### src/rtl/adc_serial_avg.sv
// rtl/adc_serial_avg.sv - multi-channel serial ADC front end with per-channel moving average
//
// Drives chip-select and serial clock for an external SPI-style converter,
// deserialises each frame MSB first after discarding LEAD_BITS leading bits,
// tags the result with a round-robin channel index and keeps a moving average
// of the last 2^AVG_LOG2 samples of each channel.
//
// Build option: define ADC_AVG_EN to build the history/sum storage. Without it
// mean simply follows sample and mean_full is held at 1 on every mean_valid.
//
// Ports:
//   clk          in   system clock
//   rst          in   synchronous active-high reset
//   en           in   run enable, sampled at frame boundaries
//   sdata        in   converter serial data
//   cs_n         out  converter chip select (active low)
//   sclk         out  serial clock, idles high
//   ch           out  channel for the current/next frame (external mux select)
//   sample       out  last raw conversion
//   sample_ch    out  channel of sample
//   sample_valid out  one-cycle strobe when sample updates
//   mean         out  moving average of sample_ch
//   mean_full    out  averaging window of sample_ch is full
//   mean_valid   out  one-cycle strobe when mean updates
module adc_serial_avg #(
  parameter int DATA_W    = 12,
  parameter int LEAD_BITS = 4,
  parameter int DIV       = 1,
  parameter int QUIET     = 2,
  parameter int NCH       = 2,
  parameter int AVG_LOG2  = 3,
  localparam int CH_W     = (NCH > 1) ? $clog2(NCH) : 1
) (
  input  logic              clk,
  input  logic              rst,
  input  logic              en,
  input  logic              sdata,
  output logic              cs_n,
  output logic              sclk,
  output logic [CH_W-1:0]   ch,
  output logic [DATA_W-1:0] sample,
  output logic [CH_W-1:0]   sample_ch,
  output logic              sample_valid,
  output logic [DATA_W-1:0] mean,
  output logic              mean_full,
  output logic              mean_valid
);

  localparam int SHIFT_LEN = 2 * DIV * (LEAD_BITS + DATA_W);
  localparam int MAXC = (SHIFT_LEN > QUIET) ? ((SHIFT_LEN > DIV) ? SHIFT_LEN : DIV)
                                            : ((QUIET > DIV) ? QUIET : DIV);
  localparam int CNT_W = $clog2(MAXC + 1);
  localparam int PH_W  = $clog2(2 * DIV + 1);

  localparam logic [2:0] S_IDLE  = 3'd0;
  localparam logic [2:0] S_START = 3'd1;
  localparam logic [2:0] S_SHIFT = 3'd2;
  localparam logic [2:0] S_DONE  = 3'd3;
  localparam logic [2:0] S_AVG   = 3'd4;
  localparam logic [2:0] S_QUIET = 3'd5;

  logic [2:0]        state_q, state_d;
  logic [CNT_W-1:0]  cnt_q, cnt_d;
  logic [PH_W-1:0]   ph_q, ph_d;     // position inside one sclk period
  logic              sclk_q, sclk_d;
  logic              cs_n_q;
  logic              cap;
  logic [DATA_W-1:0] shreg_q;
  logic [CH_W-1:0]   ch_q;
  logic [DATA_W-1:0] sample_q;
  logic [CH_W-1:0]   sample_ch_q;
  logic              sample_valid_q;
  logic [DATA_W-1:0] mean_q;
  logic              mean_full_q;
  logic              mean_valid_q;

  always_comb begin
    state_d = state_q;
    cnt_d   = cnt_q;
    ph_d    = ph_q;
    case (state_q)
      S_IDLE: begin
        if (en) begin
          state_d = S_START;
          cnt_d   = '0;
        end
      end
      S_START: begin
        if (cnt_q == CNT_W'(DIV - 1)) begin
          state_d = S_SHIFT;
          cnt_d   = '0;
          ph_d    = '0;
        end else begin
          cnt_d = cnt_q + CNT_W'(1);
        end
      end
      S_SHIFT: begin
        if (cnt_q == CNT_W'(SHIFT_LEN - 1)) begin
          state_d = S_DONE;
        end else begin
          cnt_d = cnt_q + CNT_W'(1);
          ph_d  = (ph_q == PH_W'(2 * DIV - 1)) ? '0 : ph_q + PH_W'(1);
        end
      end
      S_DONE:  state_d = S_AVG;
      S_AVG: begin
        state_d = S_QUIET;
        cnt_d   = '0;
      end
      S_QUIET: begin
        if (cnt_q == CNT_W'(QUIET - 1)) begin
          state_d = en ? S_START : S_IDLE;
          cnt_d   = '0;
        end else begin
          cnt_d = cnt_q + CNT_W'(1);
        end
      end
      default: state_d = S_IDLE;
    endcase
  end

  // Low half of each bit first, then high half; sdata is taken on the edge
  // that raises sclk, so the converter has had the whole low half to settle.
  assign sclk_d = (state_d != S_SHIFT) || (ph_d >= PH_W'(DIV));
  assign cap    = (state_q == S_SHIFT) && (state_d == S_SHIFT) && (ph_d == PH_W'(DIV));

  always_ff @(posedge clk) begin
    if (rst) begin
      state_q        <= S_IDLE;
      cnt_q          <= '0;
      ph_q           <= '0;
      sclk_q         <= 1'b1;
      cs_n_q         <= 1'b1;
      shreg_q        <= '0;
      ch_q           <= '0;
      sample_q       <= '0;
      sample_ch_q    <= '0;
      sample_valid_q <= 1'b0;
    end else begin
      state_q        <= state_d;
      cnt_q          <= cnt_d;
      ph_q           <= ph_d;
      sclk_q         <= sclk_d;
      cs_n_q         <= !((state_d == S_START) || (state_d == S_SHIFT));
      sample_valid_q <= (state_q == S_SHIFT) && (state_d == S_DONE);
      // The shift register is DATA_W wide, so the lead bits fall off the top.
      if (cap) begin
        shreg_q <= {shreg_q[DATA_W-2:0], sdata};
      end
      if ((state_q == S_SHIFT) && (state_d == S_DONE)) begin
        sample_q    <= shreg_q;
        sample_ch_q <= ch_q;
      end
      // Advance the mux on entry to QUIET so it settles before the next frame.
      if (state_q == S_AVG) begin
        ch_q <= (ch_q == CH_W'(NCH - 1)) ? '0 : ch_q + CH_W'(1);
      end
    end
  end

`ifdef ADC_AVG_EN
  localparam int WIN   = 1 << AVG_LOG2;
  localparam int SUM_W = DATA_W + AVG_LOG2;
  localparam int NSLOT = 1 << CH_W;

  logic [DATA_W-1:0]   hist_q [NSLOT][WIN];
  logic [SUM_W-1:0]    sum_q  [NSLOT];
  logic [AVG_LOG2-1:0] wp_q   [NSLOT];
  logic [NSLOT-1:0]    fill_q;
  logic [CH_W-1:0]     c;
  logic [SUM_W-1:0]    sum_d;

  assign c     = sample_ch_q;
  assign sum_d = sum_q[c] - SUM_W'(hist_q[c][wp_q[c]]) + SUM_W'(sample_q);

  always_ff @(posedge clk) begin
    if (rst) begin
      for (int i = 0; i < NSLOT; i++) begin
        for (int j = 0; j < WIN; j++) begin
          hist_q[i][j] <= '0;
        end
        sum_q[i] <= '0;
        wp_q[i]  <= '0;
      end
      fill_q       <= '0;
      mean_q       <= '0;
      mean_full_q  <= 1'b0;
      mean_valid_q <= 1'b0;
    end else begin
      mean_valid_q <= (state_q == S_DONE);
      if (state_q == S_DONE) begin
        sum_q[c]           <= sum_d;
        hist_q[c][wp_q[c]] <= sample_q;
        wp_q[c]            <= wp_q[c] + AVG_LOG2'(1);
        // Window is full once the write pointer wraps for the first time.
        if (&wp_q[c]) begin
          fill_q[c] <= 1'b1;
        end
        mean_q      <= sum_d[SUM_W-1:AVG_LOG2];
        mean_full_q <= fill_q[c] | (&wp_q[c]);
      end
    end
  end
`else
  always_ff @(posedge clk) begin
    if (rst) begin
      mean_q       <= '0;
      mean_full_q  <= 1'b0;
      mean_valid_q <= 1'b0;
    end else begin
      mean_valid_q <= (state_q == S_DONE);
      if (state_q == S_DONE) begin
        mean_q      <= sample_q;
        mean_full_q <= 1'b1;
      end
    end
  end
`endif

  assign cs_n         = cs_n_q;
  assign sclk         = sclk_q;
  assign ch           = ch_q;
  assign sample       = sample_q;
  assign sample_ch    = sample_ch_q;
  assign sample_valid = sample_valid_q;
  assign mean         = mean_q;
  assign mean_full    = mean_full_q;
  assign mean_valid   = mean_valid_q;

endmodule

### config.mk
export PLATFORM = asap7
export DESIGN_NAME = adc_serial_avg
export DESIGN_NICKNAME = d
export VERILOG_FILES = /design/src/rtl/adc_serial_avg.sv
export SDC_FILE = /design/constraint.sdc
export NUM_CORES = 1
export LEC_CHECK = 0
export BUFFER_PORTS_ARGS = -buffer_cell BUFx2_ASAP7_75t_R
export CAP_MARGIN = 20
export CORE_MARGIN = 1
export CORE_UTILIZATION = 54
export CORNER = TC
export CTS_CLUSTER_DIAMETER = 25
export CTS_CLUSTER_SIZE = 24
export DETAILED_ROUTE_END_ITERATION = 16
export PLACE_DENSITY = 0.77
export REMOVE_ABC_BUFFERS = 1
export SYNTH_ARGS = -nofsm -noshare
export SYNTH_HDL_FRONTEND = slang
export SYNTH_SLANG_ARGS = --single-unit
### constraint.sdc
# times in ps, capacitances in fF
create_clock -name clk -period 870 [get_ports clk]
set_input_delay 261 -clock clk [delete_from_list [all_inputs] [get_ports clk]]
set_output_delay 261 -clock clk [all_outputs]
set_load 10 [all_outputs]
==> Word-level counts from Yosys, hierarchy flattened <==
Cells that the tools add are included.
{ "word_totals": {"output_inout_bits": 31, "ff_bits": 54} }
{ "op_classes": {"muxes": 16, "magnitude_cmp": 1, "reduce_logical": 10, "n_addsub": 3, "eq_ne": 15} }
{ "op_table": {"columns": ["operator", "n"], "rows": [
  ["one-hot mux 6 bit (5 select lines)", 1],
  ["2-to-1 mux 6 bit", 4],
  ["one-hot mux 3 bit (6 select lines)", 1],
  ["equality test 3 x 2 -> 1 bit, second input constant", 4],
  ["2-to-1 mux 3 bit", 4],
  ["adder 6 x 1 -> 6 bit, second input constant", 1],
  ["equality test 3 x 1 -> 1 bit, second input constant", 2],
  ["equality test 3 bit, second input constant", 2],
  ["equality test 6 x 1 -> 1 bit, second input constant", 1],
  ["equality test 6 x 5 -> 1 bit, second input constant", 1],
  ["logical NOT 6 bit", 1],
  ["2-to-1 mux 2 bit", 3],
  ["nonzero test 5 bit", 1],
  ["equality test 2 x 1 -> 1 bit, second input constant", 2],
  ["inequality test 2 bit, second input constant", 2],
  ["one-hot mux 2 bit (2 select lines)", 1],
  ["logical AND 1 bit", 3],
  ["logical NOT 3 bit", 1],
  ["inequality test 3 x 2 -> 1 bit, second input constant", 1],
  ["AND reduction 3 bit", 1],
  ["adder 2 x 1 -> 2 bit, second input constant", 1],
  ["greater-or-equal comparator 2 x 1 -> 1 bit, second input constant", 1],
  ["logical OR 1 bit", 2],
  ["2-to-1 mux 1 bit", 2],
  ["other kinds (2)", 2]
]} }

==> Depth between registers and ports, before layout <==
Gate-level depths: netlist (run 1).
{ "logic_depth": {"ltp_word": 6, "depth_mapped": 9, "depth_no_buf": 6} }

==> Worst setup path after synthesis (run 1) <==
Ideal clock, no wire load.
{ "synth_path": {"kind": "input -> register", "from": "input port rst", "to": "register sample_q[0], in the netlist sample[0]", "n_path_buf": 2, "required_ps": 849.5, "setup_ps": 20.5, "arrival_ps": 382.7, "stages": 4, "setup_slack_ps": 466.9, "path_cell_list": "BUFx2 > INVx1 > BUFx2 > OA211x2"} }
{ "synth_rtl": {"columns": ["item", "line_no", "text"], "rows": [
  ["from (decl)", "35", "input logic rst,"],
  ["to (signal assigned)", "151", "sample_q <= shreg_q;"],
  ["to (decl)", "70", "logic [DATA_W-1:0] sample_q;"]
]} }
No word-level cell between the ends.

==> results of run 1 <==
through the flow:
stage	cell area (sq um)	hold WS (ps)	utilization (%)	setup slack [ps]
2_1_floorplan	33.4	58.7	-	451
3_3_place_gp	37.6	60.5	60.1	352
3_5_place_dp	37.6	60.4	60.1	352
4_1_cts	38.5	59.9	61.5	419
5_1_grt	38.5	61.6	61.5	406
6_report	38.5	60.6	61.5	416
worst reg2reg max path, stage by stage, from the launching register on:
cell and delay (ps):
DFFHQNx1_ASAP7_75t_R 89, OR4x1_ASAP7_75t_R 60, OR3x1_ASAP7_75t_R 64, AOI21x1_ASAP7_75t_R 24, AOI211x1_ASAP7_75t_R 46, NAND2x1_ASAP7_75t_R 93, AO21x2_ASAP7_75t_R 35
sequential cells by signal, indices dropped and copies added (netlist names):
signal        count
shreg_q          12
sclk              1
mean_valid        1
cnt_q             6
sample_ch         1
ph_q              2
state_q           3
ch                1
sample           12
mean             12
cs_n              1
sample_valid      1
mean_full         1
layout by cell type (no fill, tap or decap), drive strengths merged, types with 2 or more instances in the layout:
| cell type | synthesis | layout |
|---|---|---|
| AND3 | 20 | 20 |
| DFFHQN | 54 | 54 |
| OA211 | 32 | 32 |
| OA21 | 6 | 6 |
| AND2 | 9 | 9 |
| AOI21 | 2 | 2 |
| OR2 | 3 | 3 |
| OR4 | 2 | 2 |
| OR3 | 4 | 4 |
| NAND2 | 35 | 35 |
| AOI211 | 2 | 2 |
| AND4 | 2 | 2 |
| BUF | 17 | 41 |
| NOR2 | 16 | 16 |
| INV | 42 | 42 |
| AO21 | 16 | 16 |
kinds of logic after synthesis:
group           Yosys count  share of synthesized area [%]
xor+xnor                  2                          0.920
simple gates             94                           24.5
compound gates           61                           19.7
fa+ha+maj                 1                          0.376
flops                    54                           45.2
buf+inv                  59                           9.37
worst max-delay path by stage:
| stage | start | endpoint | slack, ps | depth (start not counted) |
|---|---|---|---|---|
| finish | rst | cnt_q[3]$_SDFFE_PP0P_ | 416 | 4 |
| global route | rst | cnt_q[3]$_SDFFE_PP0P_ | 406 | 4 |
| CTS | rst | cnt_q[3]$_SDFFE_PP0P_ | 419 | 4 |
| detailed placement | rst | cnt_q[3]$_SDFFE_PP0P_ | 352 | 4 |
| global placement | rst | cnt_q[3]$_SDFFE_PP0P_ | 352 | 4 |
| floorplan | rst | cnt_q[3]$_SDFFE_PP0P_ | 451 | 3 |
per-layer routing:
layer | vias to the layer above | share of wire, % | wire length [um]
M1 | 937 | - | -
M4 | 21 | 7.1 | 38
M3 | 76 | 46 | 247
M6 | 0 | 0 | 0
M2 | 1193 | 43 | 230
M5 | 0 | 3.4 | 18
M7 | - | 0 | 0
power by group through the flow:
stage	Clock, mW	Sequential [mW]	Combinational [mW]
after global placement	0	0.0825	0.0236
after global routing	0.0428	0.0793	0.0248
after CTS	0.0411	0.0791	0.0238
final	0.0409	0.0791	0.0237
after floorplan	0	0.0822	0.0200
after detailed placement	0	0.0826	0.0238
final cells by class:
| class | count | area, sq um |
|---|---|---|
| well taps | 58 | 1.69 |
| inverters | 42 | 1.84 |
| fillers | 326 | 24.1 |
| repair buffers | 34 | 2.48 |
| multi-input cells | 158 | 15.8 |
| clock buffers | 7 | 0.875 |
| flip-flops and latches | 54 | 15.7 |
==> parameters.txt, run 1 <==
Parameter                              Value

Synth
  Most common flop cell mapped by yosys    DFFHQNx1_ASAP7_75t_R
  Leading post-synthesis cells by instance count    54 x DFFHQNx1_ASAP7_75t_R, 42 x INVx1_ASAP7_75t_R, 35 x NAND2x1_ASAP7_75t_R
  Count of state elements after synthesis    54
  Leading area contributor after synthesis    DFFHQNx1_ASAP7_75t_R
  Leading post-synthesis cells by cell area    DFFHQNx1_ASAP7_75t_R 45%, OA211x2_ASAP7_75t_R 11%, NAND2x1_ASAP7_75t_R 8.8%, INVx1_ASAP7_75t_R 5.3%, AND3x1_ASAP7_75t_R 5.0%
  Mean post-synth cell area    about 0.13 sq um
  Library cells used by synthesis    28
  Share of synthesized flip-flops with an asynchronous set or reset    0%
  Gate count of the mapped netlist    approximately 270
  Share of the synthesized area in the top cell type    between 40% and 50%
  Sequential element share of the synthesized area    between 40% and 50%
  Count leader, synth    DFFHQNx1_ASAP7_75t_R
  Cell area after synthesis    approximately 35 sq um
  Yosys warning count    1

Critical path
  Reg-to-Reg End    shreg_q[9]$_SDFFE_PP0P_
  Worst reg2reg path depth    6
  Category of the most critical setup path    input port to flip-flop
  Delay of the slowest cell on the worst path    112 ps
  Highest net fanout along the worst path    37
  Category of cells accounting for the largest share of critical-path delay    buffers and inverters
  CP Launch Type    input port
  Start of the worst register-to-register path    cnt_q[0]$_SDFFE_PP0P_
  WP data required    916 ps
  WP data arrival    ~500 ps
  Crit path capture type    flip-flop
  Worst reg2reg setup slack    448 ps
  Slowest cell on the critical path    INVx1_ASAP7_75t_R
  CP cell instances    BUFx2 -> INVx1 -> OA21x2 -> OA211x2
  Buffering stage count on the worst path with inverters included    2

Power and ir drop
  Max IR drop VDD    about 1.5 mV
  Clk pwr share    approximately 28%
  Internal power    between 0.1 and 0.15 mW
  Static Leak    37.7 nW
  Share of total power in sequential cells    between 50% and 60%
  Fraction of power consumed by combinational cells    around 17%
  Ratio of total power to cell area    around 3700 nW/um^2
  Switching power as a share of total power    roughly 28%
  Net switching power of the design    about 0.040 mW
  Final Total Pwr    ~0.14 mW

Timing
  Slew of the pin with the lowest slew margin    between 200 and 250 ps
  Worst-case headroom to the max-slew limit    a little over a third
  Peak clock frequency supported by timing    between 2000 and 2500 MHz
  RSZ-0062 raised after global routing    no
  Setup violators final    0
  Count of final max-slew check failures    0
  Setup TNS    0 ps
  Setup clock skew after layout    ~6.5 ps
  Hold violation count in the final report    0
  Clock period minus worst slack    between 400 and 500 ps
  Post-route fraction of the period consumed by the critical path    approximately 52%

Hold path
  Hold Path End    ph_q[1]$_SDFF_PP0_
  Class of the most critical hold timing path    flip-flop to flip-flop
  Hold_sp    ph_q[1]$_SDFF_PP0_
  Cell depth of the worst min-delay path    2

Cells and area
  Growth of design area from synthesis to finish    10.4%
  Antenna Diode Count    0
  Share of final-layout standard cells stronger than drive strength 1    between 30% and 40%
  Number of cells in the finished layout apart from fillers    353
  Layout Nets    approximately 300

Global routing
  Maximum number of pins on one net before global-route repair    38
  Via count of the first global-routing pass    roughly 2100
  M3 Resource Use GR    12.7%
  M2 usage    around 16%
  Global-route congestion overflow total    0
  Overall routing resource usage    6.85%
  First-pass GRT wire length    between 800 and 900 um
  Most used routing layer    M2
  M4 Usage GRT    under 10%

Route
  WL final    ~540 um
  Remaining antenna violation count after routing    0
  DRC violation count after routing    0
  Average routed wire per standard cell    about 1.5 um
  Number of vias after detailed routing    approximately 2200
  Count of TritonRoute iterations in the first routing pass    3
  Via density per instance    ~6.3
  Violation count after the first detailed-routing iteration    73

Clock tree
  Clock transition time at the flip-flop clock pins of the worst setup and hold paths    approximately 47 ps
  Post-CTS setup-driven buffer insertion count    0
  Clock insertion delay at the later pin of the skew report    roughly 60 ps
  Hold_buf cts    0
  Resized cells post-CTS    0
  Buffer levels on the longest clock path    2
  H-Tree Depth    2
  Number of sinks on the clock net    54
  Clock tree from TritonCTS    built
  Clk root buf    BUFx2_ASAP7_75t_R
  CTS buffer count    5

Placement
  Final weighted congestion in routability-driven placement    0.497
  Number of instances in the placed design    roughly 350
  Estimated wirelength of the detail-placed design    around 370 um
  Count of buffers inserted at the top-level ports    34

Floorplan
  Top-Level Pins    35
  CORE AREA    between 60 and 70 sq um
  Die H    about 10 um
  Full die area    approximately 100 sq um
  Std cell rows    29
  Starting utilization of the core area    55.7%
  Die width    ~10 um

Status
  Outcome    finished, final reports clean

Job
  Max-cap violation count    0
Note: power is estimated with default switching activity, not from simulation.
==> run 2, diff against run 1 <==
==> constraint.sdc (replaced) <==
# times in ps, capacitances in fF
create_clock -name clk -period 444 [get_ports clk]
set_input_delay 133.2 -clock clk [delete_from_list [all_inputs] [get_ports clk]]
set_output_delay 133.2 -clock clk [all_outputs]
set_load 10 [all_outputs]
==> run 2 against run 1 <==
Against the previous run:
- cell count rose by 1.4%
- design area rose by 1.3%
- critical path depth rose by 1
- largest power group unchanged
- first-iteration DRC count did not move
==> parameters.txt, run 2 (synthesis results as in run 1) <==
Parameter                              Value

Route
  Remaining antenna violation count after routing    0
  Count of TritonRoute iterations in the first routing pass    3
  DRC violation count after routing    0
  Violation count after the first detailed-routing iteration    73
  WL final    516 um
  Via density per instance    just over 6
  Average routed wire per standard cell    approximately 1.4 um
  Number of vias after detailed routing    about 2200

Placement
  Estimated wirelength of the detail-placed design    about 370 um
  Final weighted congestion in routability-driven placement    about 0.5
  Count of buffers inserted at the top-level ports    34
  Number of instances in the placed design    350

Cells and area
  Most used cells in the layout excluding fill and tap cells    54 x DFFHQNx1_ASAP7_75t_R, 42 x INVx1_ASAP7_75t_R, 39 x BUFx2_ASAP7_75t_R
  Share of final-layout standard cells stronger than drive strength 1    between 30% and 40%
  Antenna Diode Count    0
  Filler cells    334
  Layout Nets    303
  FF/Latch Area    between 15 and 20 sq um
  Growth of design area from synthesis to finish    11.8%
  Multi-input logic area    approximately 16 sq um
  Most common library cell in the layout ignoring fill and taps    DFFHQNx1_ASAP7_75t_R
  Number of cells in the finished layout apart from fillers    358

Job
  Max-cap violation count    0

Floorplan
  Top-Level Pins    35
  Full die area    101 sq um
  Die width    10.0 um
  Starting utilization of the core area    55.7%
  Std cell rows    29
  Die H    between 10 and 15 um
  CORE AREA    62.6 sq um

Power and ir drop
  Max IR drop VDD    between 1.5 and 2 mV
  Ratio of total power to cell area    7420 nW/um^2
  Final Total Pwr    between 0.2 and 0.3 mW
  Static Leak    approximately 38 nW

Timing
  Clock period minus worst slack    around 370 ps
  Worst-case headroom to the max-slew limit    about 40%
  RSZ-0062 raised after global routing    no
  Setup clock skew after layout    6.03 ps
  Setup violators final    0
  Peak clock frequency supported by timing    roughly 2700 MHz
  Hold violation count in the final report    0
  Slew of the pin with the lowest slew margin    slightly below 200 ps
  Setup TNS    0 ps
  Post-route fraction of the period consumed by the critical path    roughly 83%
  Count of final max-slew check failures    0

Clock tree
  Clock transition time at the flip-flop clock pins of the worst setup and hold paths    49 ps
  Buffer levels on the longest clock path    2
  Post-CTS setup-driven buffer insertion count    0
  H-Tree Depth    2
  Hold_buf cts    0
  Resized cells post-CTS    0
  CTS buffer count    5
  Number of sinks on the clock net    between 50 and 60
  Clock tree from TritonCTS    built
  Clock insertion delay at the later pin of the skew report    60 ps
  Clk root buf    BUFx2_ASAP7_75t_R

Critical path
  Delay of the slowest cell on the worst path    88 ps
  Slowest cell on the critical path    DFFHQNx1_ASAP7_75t_R
  WP data arrival    ~420 ps
  CP cell instances    OR4x1 -> OR3x1 -> AND3x1 -> NAND2x1 -> AO21x2
  WP data required    around 500 ps
  CP Launch Type    flip-flop
  Crit path capture type    flip-flop
  Category of the most critical setup path    flip-flop to flip-flop
  Highest net fanout along the worst path    13

Global routing
  Global-route congestion overflow total    0
  Overall routing resource usage    under 10%
  First-pass GRT wire length    ~850 um
  Maximum number of pins on one net before global-route repair    26
  Via count of the first global-routing pass    1987

Hold path
  Class of the most critical hold timing path    flip-flop to flip-flop

Status
  Outcome    finished, final reports clean
-- run 2: cell count changes in the layout (fill, tap and decap cells not counted) --
cell	delta
BUFx2_ASAP7_75t_R	-1
BUFx3_ASAP7_75t_R	+4
BUFx4f_ASAP7_75t_R	+1
INVx6_ASAP7_75t_R	+1
-- run 2: report_power, final --
group	internal, mW	switching (mW)
clock	0.0396	0.0473
combinational	0.0180	0.0295
sequential	0.150	0.00528
total	0.207	0.0820
-- run 2: final timing paths --
kind / startpoint / to / slack, ps / cells after the start
max: cnt_q[0]$_SDFFE_PP0P_ / shreg_q[6]$_SDFFE_PP0P_ / 74 / 5
min reg2reg: ph_q[1]$_SDFF_PP0_ / ph_q[1]$_SDFF_PP0_ / 59 / 2
max reg2reg: cnt_q[0]$_SDFFE_PP0P_ / shreg_q[6]$_SDFFE_PP0P_ / 74 / 5
min: ph_q[1]$_SDFF_PP0_ / ph_q[1]$_SDFF_PP0_ / 59 / 2
-- run 2: critical path: cells and delay by family, from the launching register on --
kind / cells / cell delay (ps)
AOI/OAI and AO/OA: 1 / 32
and+or+nand+nor: 4 / 236
DFF: 1 / 88
-- run 2: area by class of cell --
class,instances,area share [%]
repair buffers,38,7.26
well taps,58,4.34
multi-input cells,158,40.7
inverters,42,4.71
clock buffers,7,2.36
clock inverters,1,0.299
flip-flops and latches,54,40.4
-- run 2: layer usage --
metal | GRT usage, % | part of all wire (%) | vias to the layer above | wire length (um)
M7 | 0 | 0 | - | 0
M6 | 0 | 0 | 0 | 0
M5 | 1.57 | 1.9 | 0 | 10
M4 | 2.61 | 8.7 | 25 | 45
M3 | 12.8 | 47 | 102 | 243
M2 | 14.6 | 42 | 1152 | 216
M1 | - | - | 946 | -
-- run 2: metrics by stage --
stage                     hold slack, ps  instance area, sq um  utilization, %  setup WS [ps]
final                               58.9                  39.0            62.3           73.7
after global routing                62.2                  39.0            62.3           61.4
after CTS                           59.6                  39.0            62.3           74.2
after detailed placement            60.8                  38.0            60.6           80.0
after global placement              61.3                  38.0            60.6           84.9
after floorplan                     58.7                  33.4               -           71.5
